### src/rtl/div_seq_ctrl_pkg.sv
// Shared types and constants for the execute-stage divide sequencer.
// The request struct and the divide-by-zero quotient are sized by DIV_DATA_W.
// Instances must keep DATA_W equal to this value.
package div_seq_ctrl_pkg;

  localparam int DIV_DATA_W = 32;

  // Sequencer states: waiting for a request, core running, result held.
  typedef enum logic [1:0] {
    IDLE = 2'd0,
    BUSY = 2'd1,
    DONE = 2'd2
  } div_state_t;

  // Operands captured at acceptance and held steady for the core.
  typedef struct packed {
    logic                  is_signed;
    logic [DIV_DATA_W-1:0] op1;
    logic [DIV_DATA_W-1:0] op2;
  } div_req_t;

  // Quotient reported for a zero divisor.
  localparam logic [DIV_DATA_W-1:0] DIV_ZERO_QUOT = '1;

endpackage

### src/rtl/div_fastpath_chk.sv
// Combinational detector for divides whose result is known without the core.
// Only instantiated when DIV_FASTPATH_EN is defined.
//   divisor zero          -> {dividend, all-ones}
//   dividend zero         -> 0
//   unsigned, a < b       -> {dividend, 0}
module div_fastpath_chk
  import div_seq_ctrl_pkg::*;
#(
  parameter int DATA_W = DIV_DATA_W
) (
  input  logic                is_signed,
  input  logic [DATA_W-1:0]   op1,
  input  logic [DATA_W-1:0]   op2,
  output logic                hit,
  output logic [2*DATA_W-1:0] result
);

  // Priority-ordered trivial-case detection; divide-by-zero wins over a zero dividend.
  always_comb begin
    hit    = 1'b0;
    result = '0;
    if (op2 == '0) begin
      hit    = 1'b1;
      result = {op1, DIV_ZERO_QUOT};
    end else if (op1 == '0) begin
      hit    = 1'b1;
      result = '0;
    end else if (!is_signed && (op1 < op2)) begin
      hit    = 1'b1;
      result = {op1, {DATA_W{1'b0}}};
    end
  end

endmodule

### src/rtl/div_seq_ctrl.sv
// Execute-stage sequencer for the multicycle DIV/DIVU core.
// Latches operands at acceptance, runs the core start/annul handshake, raises
// the E-stage stall while the core works, and holds the {hi,lo} result while
// the pipeline is frozen by other stall sources so a held instruction never
// restarts the core. Flush cancels an in-flight divide.
// Optional build macro: DIV_FASTPATH_EN (trivial divides bypass the core).
module div_seq_ctrl
  import div_seq_ctrl_pkg::*;
#(
  parameter int DATA_W = DIV_DATA_W,
  parameter int CNT_W  = 6
) (
  input  logic                clk,
  input  logic                rst,
  input  logic                req_valid,
  input  logic                req_signed,
  input  logic [DATA_W-1:0]   opdata1,
  input  logic [DATA_W-1:0]   opdata2,
  input  logic                flush,
  input  logic                stall_ext,
  output logic                div_start,
  output logic                div_annul,
  output logic                div_signed,
  output logic [DATA_W-1:0]   div_op1,
  output logic [DATA_W-1:0]   div_op2,
  input  logic [2*DATA_W-1:0] div_result,
  input  logic                div_ready,
  output logic                stall_req,
  output logic [2*DATA_W-1:0] result,
  output logic                result_valid,
  output logic [CNT_W-1:0]    div_cycles
);

  localparam logic [CNT_W-1:0] CNT_ONE = CNT_W'(1);

  div_state_t          state_q,  state_d;
  div_req_t            req_q,    req_d;
  logic [CNT_W-1:0]    cnt_q,    cnt_d;
  logic [CNT_W-1:0]    cycles_q, cycles_d;
  logic [CNT_W-1:0]    cnt_inc;
  logic [2*DATA_W-1:0] result_q, result_d;
  logic                valid_q,  valid_d;
  logic                start_q,  start_d;

  logic                fast_hit;
  logic [2*DATA_W-1:0] fast_result;

`ifdef DIV_FASTPATH_EN
  div_fastpath_chk #(
    .DATA_W (DATA_W)
  ) u_fastpath (
    .is_signed (req_signed),
    .op1       (opdata1),
    .op2       (opdata2),
    .hit       (fast_hit),
    .result    (fast_result)
  );
`else
  assign fast_hit    = 1'b0;
  assign fast_result = '0;
`endif

  // Next-state and next-register computation for the IDLE/BUSY/DONE sequencer.
  always_comb begin
    // NOTE: every variable gets a hold value first so no path through the case leaves it unassigned (no latches).
    state_d  = state_q;
    req_d    = req_q;
    cnt_d    = cnt_q;
    cycles_d = cycles_q;
    result_d = result_q;
    valid_d  = valid_q;
    start_d  = start_q;
    cnt_inc  = (cnt_q == '1) ? cnt_q : cnt_q + CNT_ONE;

    unique case (state_q)
      IDLE: begin
        if (req_valid && !flush) begin
          req_d.is_signed = req_signed;
          req_d.op1       = opdata1;
          req_d.op2       = opdata2;
          cnt_d           = '0;
          if (fast_hit) begin
            result_d = fast_result;
            cycles_d = '0;
            valid_d  = 1'b1;
            state_d  = DONE;
          end else begin
            start_d = 1'b1;
            state_d = BUSY;
          end
        end
      end

      BUSY: begin
        cnt_d = cnt_inc;
        // A flush beats a same-cycle div_ready: the result belongs to a killed instruction.
        if (flush) begin
          start_d = 1'b0;
          state_d = IDLE;
        end else if (div_ready) begin
          result_d = div_result;
          cycles_d = cnt_inc;
          valid_d  = 1'b1;
          start_d  = 1'b0;
          state_d  = DONE;
        end
      end

      DONE: begin
        // Stay put while another source freezes the pipe; leave on advance or flush.
        if (flush || !stall_ext) begin
          valid_d = 1'b0;
          state_d = IDLE;
        end
      end

      default: begin
        start_d = 1'b0;
        valid_d = 1'b0;
        state_d = IDLE;
      end
    endcase
  end

  // State and registered-output flops with synchronous active-low reset.
  always_ff @(posedge clk) begin
    // NOTE: rst is sampled on the clock edge only, so it stays out of the sensitivity list.
    if (!rst) begin
      state_q  <= IDLE;
      req_q    <= '0;
      cnt_q    <= '0;
      cycles_q <= '0;
      result_q <= '0;
      valid_q  <= 1'b0;
      start_q  <= 1'b0;
    end else begin
      // NOTE: non-blocking assignments so every flop samples pre-edge values.
      state_q  <= state_d;
      req_q    <= req_d;
      cnt_q    <= cnt_d;
      cycles_q <= cycles_d;
      result_q <= result_d;
      valid_q  <= valid_d;
      start_q  <= start_d;
    end
  end

  // Annul the core on flush or reset while it is running; start drops in the same cycle.
  assign div_annul = (state_q == BUSY) && (flush || !rst);
  assign div_start = start_q && !div_annul;

  // Stall the E stage at a core-bound acceptance and while waiting on the core.
  assign stall_req = ((state_q == IDLE) && req_valid && !flush && !fast_hit) ||
                     ((state_q == BUSY) && !div_ready && !flush);

  assign div_signed   = req_q.is_signed;
  assign div_op1      = req_q.op1;
  assign div_op2      = req_q.op2;
  assign result       = result_q;
  assign result_valid = valid_q;
  assign div_cycles   = cycles_q;

endmodule

### config.mk
export PLATFORM = ihp-sg13g2
export DESIGN_NAME = div_seq_ctrl
export DESIGN_NICKNAME = d
export VERILOG_FILES = /design/src/rtl/div_seq_ctrl_pkg.sv /design/src/rtl/div_fastpath_chk.sv /design/src/rtl/div_seq_ctrl.sv
export SDC_FILE = /design/constraint.sdc
export NUM_CORES = 1
export LEC_CHECK = 0
export BUFFER_PORTS_ARGS = -buffer_cell sg13g2_buf_2
export CAP_MARGIN = 20
export CORE_ASPECT_RATIO = 1.5
export CORE_MARGIN = 22
export CORE_UTILIZATION = 30
export CTS_BUF_LIST = sg13g2_buf_8 sg13g2_buf_16
export DETAILED_ROUTE_END_ITERATION = 16
export PLACE_DENSITY = 0.61
export SYNTH_ARGS = -nofsm -noshare
export SYNTH_HDL_FRONTEND = slang
export SYNTH_SLANG_ARGS = --single-unit
### constraint.sdc
create_clock -name clk -period 1.5 [get_ports clk]
set_input_delay 0.3 -clock clk [delete_from_list [all_inputs] [get_ports clk]]
set_output_delay 0.3 -clock clk [all_outputs]
set_load 0.005 [all_outputs]
==> summary.md, run 1 <==
For this run, the post-layout net count is 1218. Setup TNS after final layout: 0 ps. The timing startpoint of the critical path is state_q[0]$_SDFFE_PN0P_.

The library cells used most frequently in the layout, excluding fill and tap cells, are sg13g2_buf_2 (282), sg13g2_dfrbpq_1 (145), sg13g2_tiehi (145). For the number of slew-limit violations in the final report, the log shows 0. The checks that failed: fanout limit. The leakage power of the design was 1490 nW. The number of setup violations in the final report was 0; the via density per instance was 4.71. The maximum net fanout on the critical path is 8, and the full die area is 59300 um2. The reg-to-reg critical path endpoint was result[63]$_SDFFE_PN0P_. The normalized max-slew margin came out at 0.897. The layout has 2411 filler cells.

Gates resized during post-CTS repair numbered 0. Before antenna repair, the detailed router went through 4 iterations. For the maximum number of pins on one net before global-route repair, the log shows 17. Setup repair after global routing left no endpoint under its margin. The fraction of the yosys area taken by sequential cells is 0.599, and the number of clock sinks seen by CTS is 145.

The design received a total of 0 well taps at floorplan. In this run, distinct cell masters in the synthesized netlist total 27. The switching share of total power was 0.160; the number of antenna diodes was 0. The total global routing overflow came out at 0.

The post-route antenna net violation count is 0, and the arrival time of data at the critical path endpoint is 1580 ps. In this run the standard cell core region covers 39100 um2. The average wire length per cell after detail routing works out to 25.9 um. Path category of the worst min-delay check: input pin to flip-flop. The clock transition at the registers of the reported paths was 30 ps.

The worst setup path is launched from a flip-flop. Synthesized area per cell: 20.1 um2. Post-CTS timing repair inserted 0 buffers for setup. The critical path is of the flip-flop to flip-flop type. In this run the critical register-to-register path is launched from state_q[0]$_SDFFE_PN0P_.

For the finished layout, the period the worst path requires is 1330 ps. The logs give 1 for the number of max-fanout violations in the final report and 14.0 mm for the length of routed Metal3 wiring. The logs give 0.435 for the clock power share and 0.053 for the combinational share of power.

From left edge to right edge, the die measures 206 um. The area growth from synthesis to layout is 43.1%. The tree is rooted in a sg13g2_buf_8.

The run gives 41.7 mm as the wire length of the first global-routing pass. The cell area that synthesis handed to floorplanning was 11900 um2. At the worst endpoint, the required time is 1750 ps. Counting every instance in the synthesized netlist gives 589. The initial antenna violation count was 0; the switching power was 0.00169 W. Measured along the y axis, the die boundary spans 287 um.

The number of buffers added on ports was 273; the slack of the worst reg-to-reg path was 170 ps. The depth of the worst register-to-register path came out at 8. Timing would allow up to 752 MHz. STA classifies the critical path endpoint as a flip-flop. Max-cap violations in this run came to 0. The fraction of layout cells with a size suffix above 1 came out at 0.313. Routability-driven placement finished with a final weighted congestion of 0.573. Cell internal power was estimated by the tool at 0.00889 W. The worst-case setup slack after placement is 20.7 ps, and the global-route total usage across every layer is 0.0637.

The routed design has 28.4 mm of wire. The number of hold buffers added after CTS was 0. The number of warnings issued by yosys is 1, and the pin slew with the least headroom to its limit is 259 ps.

The flow ran to the end, but the final reports show violations. Leaving out fill and tap cells, the most frequent cell in the layout is sg13g2_buf_2. For the number of global-route vias before repair, the log shows 5670. After synthesis the netlist holds a flip-flop and latch count of 145. The sequential share of power was 0.512; the power per unit of standard cell area was 624 nW/um2.

TritonCTS built the clock tree. No sink is reached through more buffers than the 3 on the longest clock path. Number of violations reported at the end of detailed-routing iteration 0: 137. At the later pin of the worst-skew pair, clock insertion delay measures 370 ps. The critical path endpoint was result[63]$_SDFFE_PN0P_. The sum of routed wire segments on Metal2 is 14.4 mm, and the maximum resistive drop on vdd is 9530 uV. The final worst-path cycle share works out to 0.887. The routed design uses 99 um of Metal4 wire. The H-tree depth reported by CTS is 5, and the starting density of the core is 0.303. Detailed placement finished with a half-perimeter wire length of 23.0 mm. For this block, the via count after detailed routing is 5159. The hold violation count in the final report was 0. After layout, the worst setup slack is 170 ps.

After detailed routing, the number of remaining DRC violations is 0. Row generation in the floorplan step produced 64 rows. The number of top-level design ports came out at 274. The run gives 49 as the TritonCTS buffer count.

Clock skew on the completed layout was measured at 4.94 ps.
area by class of cell:
| class | instances | area [um2] | area share |
|---|---|---|---|
| flip-flops and latches | 145 | 7100 | 0.419 |
| multi-input cells | 394 | 4080 | 0.240 |
| inverters | 3 | 18.1 | 0.00107 |
| tie cells | 145 | 1050 | 0.0620 |
| clock inverters | 15 | 81.6 | 0.00481 |
| repair buffers | 345 | 3140 | 0.185 |
| clock buffers | 49 | 1500 | 0.0886 |
power by group through the flow:
stage	registers (W)	logic, W	clock network (W)
floorplan	0.00546	0.000307	0
global placement	0.00546	0.000561	0
detailed placement	0.00546	0.000564	0
CTS	0.00542	0.000568	0.00470
global route	0.00542	0.000622	0.00490
finish	0.00542	0.000562	0.00460
through the flow:
step	hold WS, ps	area [um2]	util	std cells	power [W]
after floorplan	280	12900	-	733	0.00576
after global placement	284	15400	0.393	1031	0.00602
after detailed placement	286	15400	0.393	1032	0.00603
after CTS	69.8	17000	0.434	1096	0.0107
after global routing	64.7	17000	0.434	1096	0.0109
final	97.7	17000	0.434	1096	0.0106
critical path: stages, from the launching register on:
cell and delay [ps]:
sg13g2_dfrbpq_1 220, sg13g2_inv_2 60, sg13g2_nor4_2 220, sg13g2_buf_8 140, sg13g2_buf_8 70, sg13g2_buf_1 150
sg13g2_buf_1 180, sg13g2_nand2b_1 100, sg13g2_a21oi_1 60
state kept, by name (all words and copies together) (netlist names):
register      cells
state_q           2
div_cycles        6
result           64
start_q           1
div_signed        1
div_op1          32
div_op2          32
cnt_q             6
result_valid      1
layer usage:
layer   vias to the layer above  GRT usage  part of all wire
Metal1                     2916          -                 -
Metal2                     2219      0.149              0.51
Metal3                       24      0.110              0.49
Metal4                        0          0            0.0035
Metal5                        -          0                 0
logic make-up after synthesis:
group / count (synthesis) / share of synthesized area
simple gates: 238 / 0.173
flops: 145 / 0.599
compound gates: 90 / 0.0696
mux: 66 / 0.101
buf+inv: 49 / 0.0565
other cells: 1 / 0.000612
worst min-delay path by stage:
stage | startpoint | to | slack (ps) | cells after the start
floorplan | div_cycles[4]$_SDFFE_PN0P_ | div_cycles[4]$_SDFFE_PN0P_ | 280 | 2
global placement | div_cycles[4]$_SDFFE_PN0P_ | div_cycles[4]$_SDFFE_PN0P_ | 280 | 2
detailed placement | div_cycles[4]$_SDFFE_PN0P_ | div_cycles[4]$_SDFFE_PN0P_ | 290 | 2
CTS | div_result[61] | result[61]$_SDFFE_PN0P_ | 70 | 3
global route | div_result[61] | result[61]$_SDFFE_PN0P_ | 60 | 3
finish | div_result[30] | result[30]$_SDFFE_PN0P_ | 100 | 3
cells in the mapped netlist, drive strengths merged:
cell | instances | area [um2]
buf | 46 | 651
and2 | 68 | 617
nor2 | 9 | 68.9
nor2b | 6 | 54.4
a22oi | 3 | 32.5
dfrbpq | 145 | 7100
nand3b | 2 | 25.4
nor4 | 1 | 21.8
tiehi | 1 | 7.26
a21oi | 74 | 671
and3 | 1 | 12.7
nand3 | 4 | 36.3
o21ai | 12 | 109
inv | 3 | 18.1
nand2b | 69 | 626
a21o | 1 | 12.7
nand2 | 70 | 508
mux2 | 66 | 1200
and4 | 1 | 14.5
nand4 | 2 | 21.8
nor3 | 5 | 45.4
No activity file was read; power rests on OpenSTA's default activity.
==> run 2: changes to the inputs <==
PLACE_DENSITY = 0.64   (was 0.61)
==> run 2 against run 1 <==
Net effect:
- the run still ends with fanout limit unresolved
- routed wire length fell by 2.1%
- clock skew barely moved
- cell area fell by 0.72%
- largest cell class unchanged
==> summary.md, run 2 (synthesis results as in run 1) <==
The total power is 0.0105 W (was 0.0106 W). The tools report the number of cells after detailed placement as 1027 (was 1032). For the arrival time of data at the critical path endpoint, the log shows 1060 ps (was 1580 ps). The setup TNS after final layout came out at 0 ps (unchanged). CP Cell Sequence: nor2b_1 > and2_1 > nor2b_1 > buf_2 (was inv_2 > nor4_2 > buf_8 > buf_8 > buf_1 > buf_1 > nand2b_1 > a21oi_1). The logs give 0 (unchanged) for the hold violation count in the final report and 1 (unchanged) for the number of max-fanout violations in the final report. TritonCTS built the clock tree. Critical path's top delay family: simple AND/OR/NAND/NOR gates (was buffers and inverters). The final clock skew is 4.82 ps (was 4.94 ps), and the H-tree depth reported by CTS is 5 (unchanged). Data required time of the critical path: 1200 ps (was 1750 ps). The TritonCTS buffer count is 49 (unchanged). The maximum net fanout on the critical path was 5 (was 8); the filler cell count in the final layout was 2386 (was 2411). Setup repair after global routing left no endpoint under its margin.

The average wire length per cell after detail routing was 25.5 um (was 25.9 um); the well tap count was 0 (unchanged). The tools report the normalized max-slew margin as 0.899 (was 0.897). The run gives 738 MHz (was 752 MHz) as the fmax.

The cell depth of the worst min-delay path was 3 (unchanged); the depth of the worst register-to-register path was 6 (was 8). The number of flip-flops under the largest register name works out to 64 (unchanged). Commonest non-fill, non-tap cells in the layout: sg13g2_buf_2 (284), sg13g2_dfrbpq_1 (145), sg13g2_tiehi (145) (was sg13g2_buf_2 (282), sg13g2_dfrbpq_1 (145), sg13g2_tiehi (145)). The logs give 8420 uV (was 9530 uV) for the maximum resistive drop on vdd and 0 (unchanged) for the quantity of gates resized following cts. The number of nets in the finished design was 1213 (was 1218); the full die area was 59300 um2 (unchanged). The count of max-cap constraint violations is 0 (unchanged). The power per unit of standard cell area works out to 626 nW/um2 (was 624 nW/um2). Maximum number of pins on one net before global-route repair: 17 (unchanged).

The clock transition at the registers of the reported paths was 30 ps (about the same); the final worst-path cycle share was 0.904 (was 0.887). Violations in the final reports: fanout limit (unchanged). The synthesis-to-finish area growth is 42.1% (was 43.1%), and the via density per instance is 4.78 (was 4.71). Cell at the root of the clock tree: sg13g2_buf_8 (unchanged).

The starting density of the core is 0.303 (unchanged), and the weighted congestion at the end of routability-driven global placement is 0.588 (was 0.573). The start-to-end type of the worst setup path is flip-flop to output pin (was flip-flop to flip-flop). The tools report the core occupancy in the finished layout as 0.431 (was 0.434). The tools report the reg-to-reg critical path endpoint as div_op1[24]$_SDFFE_PN0P_ (was result[63]$_SDFFE_PN0P_). The row count was 64 (unchanged). The tools report the worst min-delay path startpoint as div_result[12] (was div_result[30]). The global-route total usage across every layer was 0.0629 (was 0.0637); the combined buffer and inverter count along the critical path was 1 (was 5). The tools report the number of non-filler instances in the completed layout as 1091 (was 1096). The number of clock sinks seen by CTS is 145 (unchanged), and the buffer levels on the longest clock path is 3 (unchanged). The delay contributed by the slowest stage of the critical path is 220 ps (about the same).

The number of buffers inserted by post-CTS setup repair is 0 (unchanged), and the vias after detailed routing is 5219 (was 5159). The sum of routed wire segments on Metal2 is 13.8 mm (was 14.4 mm). For the number of setup violations in the final report, the log shows 0 (unchanged).

The tools report the slack of the worst reg-to-reg path as 310 ps (was 170 ps). The total area of multi-input combinational cells was 4080 um2 (unchanged). The leakage power of the design is 1500 nW (was 1490 nW). The tools report the initial antenna violation count as 0 (unchanged). The tools report the end point of the most critical hold path as result[12]$_SDFFE_PN0P_ (was result[30]$_SDFFE_PN0P_). The number of buffers added on ports was 273 (unchanged); the number of antenna diodes was 0 (unchanged). For the number of global-route vias before repair, the log shows 5807 (was 5670).

The width of the die was 206 um (unchanged). Path category of the worst min-delay check: input pin to flip-flop (unchanged). Start of the worst register-to-register path: state_q[1]$_SDFFE_PN0P_ (was state_q[0]$_SDFFE_PN0P_). The number of slew-limit violations in the final report was 0 (unchanged); the die span in y was 287 um (unchanged). The most used cell along the critical path is sg13g2_nor2b_1.

The number of violations reported at the end of detailed-routing iteration 0 is 216 (was 137), and the final wirelength is 27.8 mm (was 28.4 mm). The number of top-level design ports was 274 (unchanged); the number of design rule violations left after detail routing was 0 (unchanged). The logs give 39100 um2 (unchanged) for the total core area and 4 (unchanged) for the number of detailed-route iterations in the first pass.

For the total global routing overflow, the log shows 0 (unchanged). Post-layout minimum cycle time: 1360 ps (was 1330 ps). The launching element type of the critical path is a flip-flop (unchanged). The tools report the length of routed Metal3 wiring as 13.8 mm (was 14.0 mm).

The clock network latency to the later pin of the worst-skew pair came out at 370 ps (about the same). Highest-delay cell along the critical path: sg13g2_dfrbpq_1 (unchanged). The run finished, with violations left. The category of the worst setup path capture point was an output pin (was a flip-flop).

The tools report the wire length of the first global-routing pass as 41.3 mm (was 41.7 mm). The run gives 7100 um2 (unchanged) as the area occupied by registers. The final-layout worst hold slack was 96.9 ps (was 97.7 ps). For the post-route antenna net violation count, the log shows 0 (unchanged).

The fraction of layout cells with a size suffix above 1 is 0.311 (was 0.313), and the detailed-placement wirelength estimate is 22.6 mm (was 23.0 mm). The logs give 0 (unchanged) for the hold buffer count at cts and 168 um (was 99 um) for the sum of Metal4 wire segment lengths after detailed routing. The pin slew with the least headroom to its limit works out to 254 ps (was 259 ps).

The most common cell after layout, fill and taps aside is sg13g2_buf_2 (unchanged).
## run 2: cell count changes in the layout (fill, tap and decap cells not counted), sizes merged
cell  delta
buf      -5
## run 2: metal layers
| layer | GRT usage | vias up | share of wire |
|---|---|---|---|
| Metal1 | - | 2908 | - |
| Metal2 | 0.148 | 2281 | 0.50 |
| Metal3 | 0.108 | 30 | 0.50 |
| Metal4 | 0 | 0 | 0.0060 |
| Metal5 | 0 | - | 0 |
## run 2: where the power goes
| group | switching (W) | internal [W] | total (W) |
|---|---|---|---|
| registers | 0.0000362 | 0.00538 | 0.00542 |
| logic | 0.000243 | 0.000309 | 0.000552 |
| clock network | 0.00138 | 0.00319 | 0.00457 |
| total | 0.00166 | 0.00888 | 0.0105 |
## run 2: how the worst max path moves through the flow
stage | startpoint | end | slack [ps] | cells after the start
CTS | state_q[1]$_SDFFE_PN0P_ | div_start | 80 | 4
global route | state_q[1]$_SDFFE_PN0P_ | div_start | 7 | 4
floorplan | flush | div_op1[12]$_SDFFE_PN0P_ | 420 | 8
global placement | flush | div_op2[2]$_SDFFE_PN0P_ | 200 | 7
detailed placement | flush | div_op1[24]$_SDFFE_PN0P_ | 170 | 7
finish | state_q[0]$_SDFFE_PN0P_ | div_start | 140 | 4
## run 2: metrics by stage
step / cell area (um2) / setup slack, ps
2_1_floorplan: 12900 / 423
3_3_place_gp: 15300 / 204
3_5_place_dp: 15300 / 166
4_1_cts: 16800 / 75.7
5_1_grt: 16800 / 6.80
6_report: 16800 / 144
## run 2: area by class of cell
class                   instances  share of cell area
flip-flops and latches        145               0.422
multi-input cells             394               0.242
repair buffers                340               0.179
clock buffers                  49              0.0893
tie cells                     145              0.0625
clock inverters                15             0.00485
inverters                       3             0.00108
## run 2: worst reg2reg max path, stage by stage, from the launching register on
cell and delay, ps:
sg13g2_dfrbpq_1 250, sg13g2_nor2_2 80, sg13g2_nand3_1 130, sg13g2_buf_2 160, sg13g2_buf_1 200, sg13g2_mux2_1 180, sg13g2_and2_1 80
==> run 3: changes to the inputs <==
CORE_MARGIN = unset   (was 22)
SKIP_CTS_REPAIR_TIMING = 1   (was unset)
clock period = 1.6 ns   (was 1.5 ns; I/O delays follow)
==> run 3 against run 2 <==
Net effect:
- the run still ends with fanout limit unresolved
- critical path depth did not move
- routed wire length fell by 1.5%
- non-clock buffer count rose by 3
- sequential share of layout area barely moved
- utilization barely moved
==> summary.md, run 3 (synthesis results as in run 1) <==
The run gives 3.90 ps (was 4.82 ps) as the final clock skew. The maximum number of pins on one net before global-route repair was 17 (unchanged). The row count was 64 (unchanged). The number of buffers added on ports works out to 273 (unchanged).

The number of slew-limit violations in the final report was 0 (unchanged); the width of the die was 197 um (was 206 um). The depth of the critical timing path with buffers and inverters included was 4 (unchanged); the area occupied by registers was 7100 um2 (unchanged). Initial antenna violation count: 0 (unchanged). Post-route antenna net violation count: 0 (unchanged). The tools report the total global routing overflow as 0 (unchanged).

The count of max-cap constraint violations was 0 (unchanged); the TritonCTS buffer count was 49 (unchanged). Start-to-end type of the worst setup path: flip-flop to output pin (unchanged). The number of flip-flops under the largest register name came out at 64 (unchanged).

The combined buffer and inverter count along the critical path was 1 (unchanged); the final wirelength was 27.4 mm (was 27.8 mm). The detailed-placement wirelength estimate came out at 21.9 mm (was 22.6 mm). The weighted congestion at the end of routability-driven global placement is 0.576 (was 0.588), and the synthesis-to-finish area growth is 42.2% (was 42.1%). The number of nets in the finished design was 1216 (was 1213); the via density per instance was 4.81 (was 4.78). Violations in the final reports: fanout limit (unchanged). Critical path's top delay family: simple AND/OR/NAND/NOR gates (unchanged). The final worst-path cycle share came out at 0.829. Global-route total usage across every layer: 0.0671 (was 0.0629). For the core occupancy in the finished layout, the log shows 0.431 (about the same). The highest-delay cell along the critical path was sg13g2_dfrbpq_1 (unchanged).

The filler cell count in the final layout is 2423 (was 2386). The hold violation count in the final report is 0 (unchanged), and the depth of the worst register-to-register path is 6 (unchanged). The normalized max-slew margin came out at 0.906 (was 0.899). The clock network latency to the later pin of the worst-skew pair came out at 370 ps (about the same). The total core area is 39100 um2 (unchanged), and the total area of multi-input combinational cells is 4080 um2 (unchanged). The setup TNS after final layout is 0 ps (unchanged), and the number of global-route vias before repair is 5880 (was 5807). The category of the worst setup path capture point is an output pin (unchanged).

The run gives 1280 ps (was 1200 ps) as the data required time of the critical path. The maximum resistive drop on vdd is 10900 uV (was 8420 uV). The cell depth of the worst min-delay path came out at 3 (unchanged). The cell at the root of the clock tree is sg13g2_buf_8 (unchanged). Static timing analysis puts the maximum clock frequency at 754 MHz. The number of design rule violations left after detail routing is 0 (unchanged), and the average wire length per cell after detail routing is 25.0 um (was 25.5 um). After layout, the minimum clock period comes to 1330 ps. The number of max-fanout violations in the final report came out at 1 (unchanged).

CP Cell Sequence: nand2_1 > o21ai_1 > nor3_1 > buf_2 (was nor2b_1 > and2_1 > nor2b_1 > buf_2). The number of clock sinks seen by CTS is 145 (unchanged). The logs give 1490 nW (was 1500 nW) for the leakage power of the design and 0.303 (unchanged) for the starting density of the core. The arrival time of data at the critical path endpoint is 1010 ps (was 1060 ps).

The fraction of layout cells with a size suffix above 1 is 0.306 (was 0.311), and the number of detailed-route iterations in the first pass is 4 (unchanged). The wire length of the first global-routing pass is 41.5 mm (was 41.3 mm), and the buffer levels on the longest clock path is 3 (unchanged). The power per unit of standard cell area is 587 nW/um2 (was 626 nW/um2). Path category of the worst min-delay check: input pin to flip-flop (unchanged). Number of setup violations in the final report: 0 (unchanged).

The die span in y was 278 um (was 287 um). Setup repair after global routing left no endpoint under its margin. The run gives 274 (unchanged) as the number of top-level design ports.

The launching element type of the critical path is a flip-flop (unchanged). TritonCTS built the clock tree. For the full die area, the log shows 54900 um2 (was 59300 um2).

The most common cell after layout, fill and taps aside is sg13g2_buf_2 (unchanged). H-tree depth reported by CTS: 5 (unchanged). The vias after detailed routing was 5264 (was 5219); the clock transition at the registers of the reported paths was 30 ps (about the same). The number of antenna diodes is 0 (unchanged), and the well tap count is 0 (unchanged). Number of violations reported at the end of detailed-routing iteration 0: 186 (was 216). The run finished, with violations left. The pin slew with the least headroom to its limit works out to 236 ps (was 254 ps). Commonest non-fill, non-tap cells in the layout: sg13g2_buf_2 (281), sg13g2_dfrbpq_1 (145), sg13g2_tiehi (145) (was sg13g2_buf_2 (284), sg13g2_dfrbpq_1 (145), sg13g2_tiehi (145)). The delay contributed by the slowest stage of the critical path was 210 ps (was 220 ps). The maximum net fanout on the critical path works out to 5 (unchanged).
[run 3: cell count changes in the layout (fill, tap and decap cells not counted), sizes merged]
cell	change
buf	+3
[run 3: power by group]
part	switching (W)	internal, W
sequential	0.0000344	0.00505
clock	0.00130	0.00299
combinational	0.000230	0.000288
total	0.00156	0.00832
[run 3: through the flow]
stage / hold WS [ps] / area, um2 / power (W) / cells / setup slack [ps]
2_1_floorplan: 280 / 12900 / 0.00540 / 733 / 503
3_3_place_gp: 287 / 15300 / 0.00563 / 1030 / 272
3_5_place_dp: 294 / 15300 / 0.00564 / 1030 / 204
4_1_cts: 94.7 / 16900 / 0.00998 / 1094 / 248
5_1_grt: 86.0 / 16900 / 0.0102 / 1094 / 187
6_report: 122 / 16900 / 0.00989 / 1094 / 274
[run 3: path summary, 6_finish.rpt]
kind | startpoint | slack [ps] | end
worst min-delay path | div_result[25] | 120 | result[25]$_SDFFE_PN0P_
worst min register to register | result[63]$_SDFFE_PN0P_ | 300 | result[63]$_SDFFE_PN0P_
worst max register to register | state_q[1]$_SDFFE_PN0P_ | 340 | div_op2[17]$_SDFFE_PN0P_
worst max-delay path | state_q[0]$_SDFFE_PN0P_ | 270 | stall_req
[run 3: layout make-up]
cell class                 instances  area share
clock buffer                      49      0.0892
multi-input combinational        394       0.242
tie                              145      0.0624
clock inverter                    15     0.00484
sequential                       145       0.421
inverter                           3     0.00108
timing repair buffer             343       0.179
[run 3: routing by layer]
metal / share of wire / wire [um] / global-route usage / vias to the layer above
Metal3: 0.50 / 13700 / 0.118 / 43
Metal5: 0.00015 / 4 / 0 / -
Metal4: 0.0087 / 239 / 0 / 2
Metal2: 0.49 / 13400 / 0.154 / 2300
Metal1: - / - / - / 2919
[run 3: worst min-delay path, delay by kind of cell]
kind / cells / cell delay (ps)
AO/OA/AOI/OAI: 1 / 50
buffers and inverters: 1 / 60
AND/OR/NAND/NOR: 1 / 30
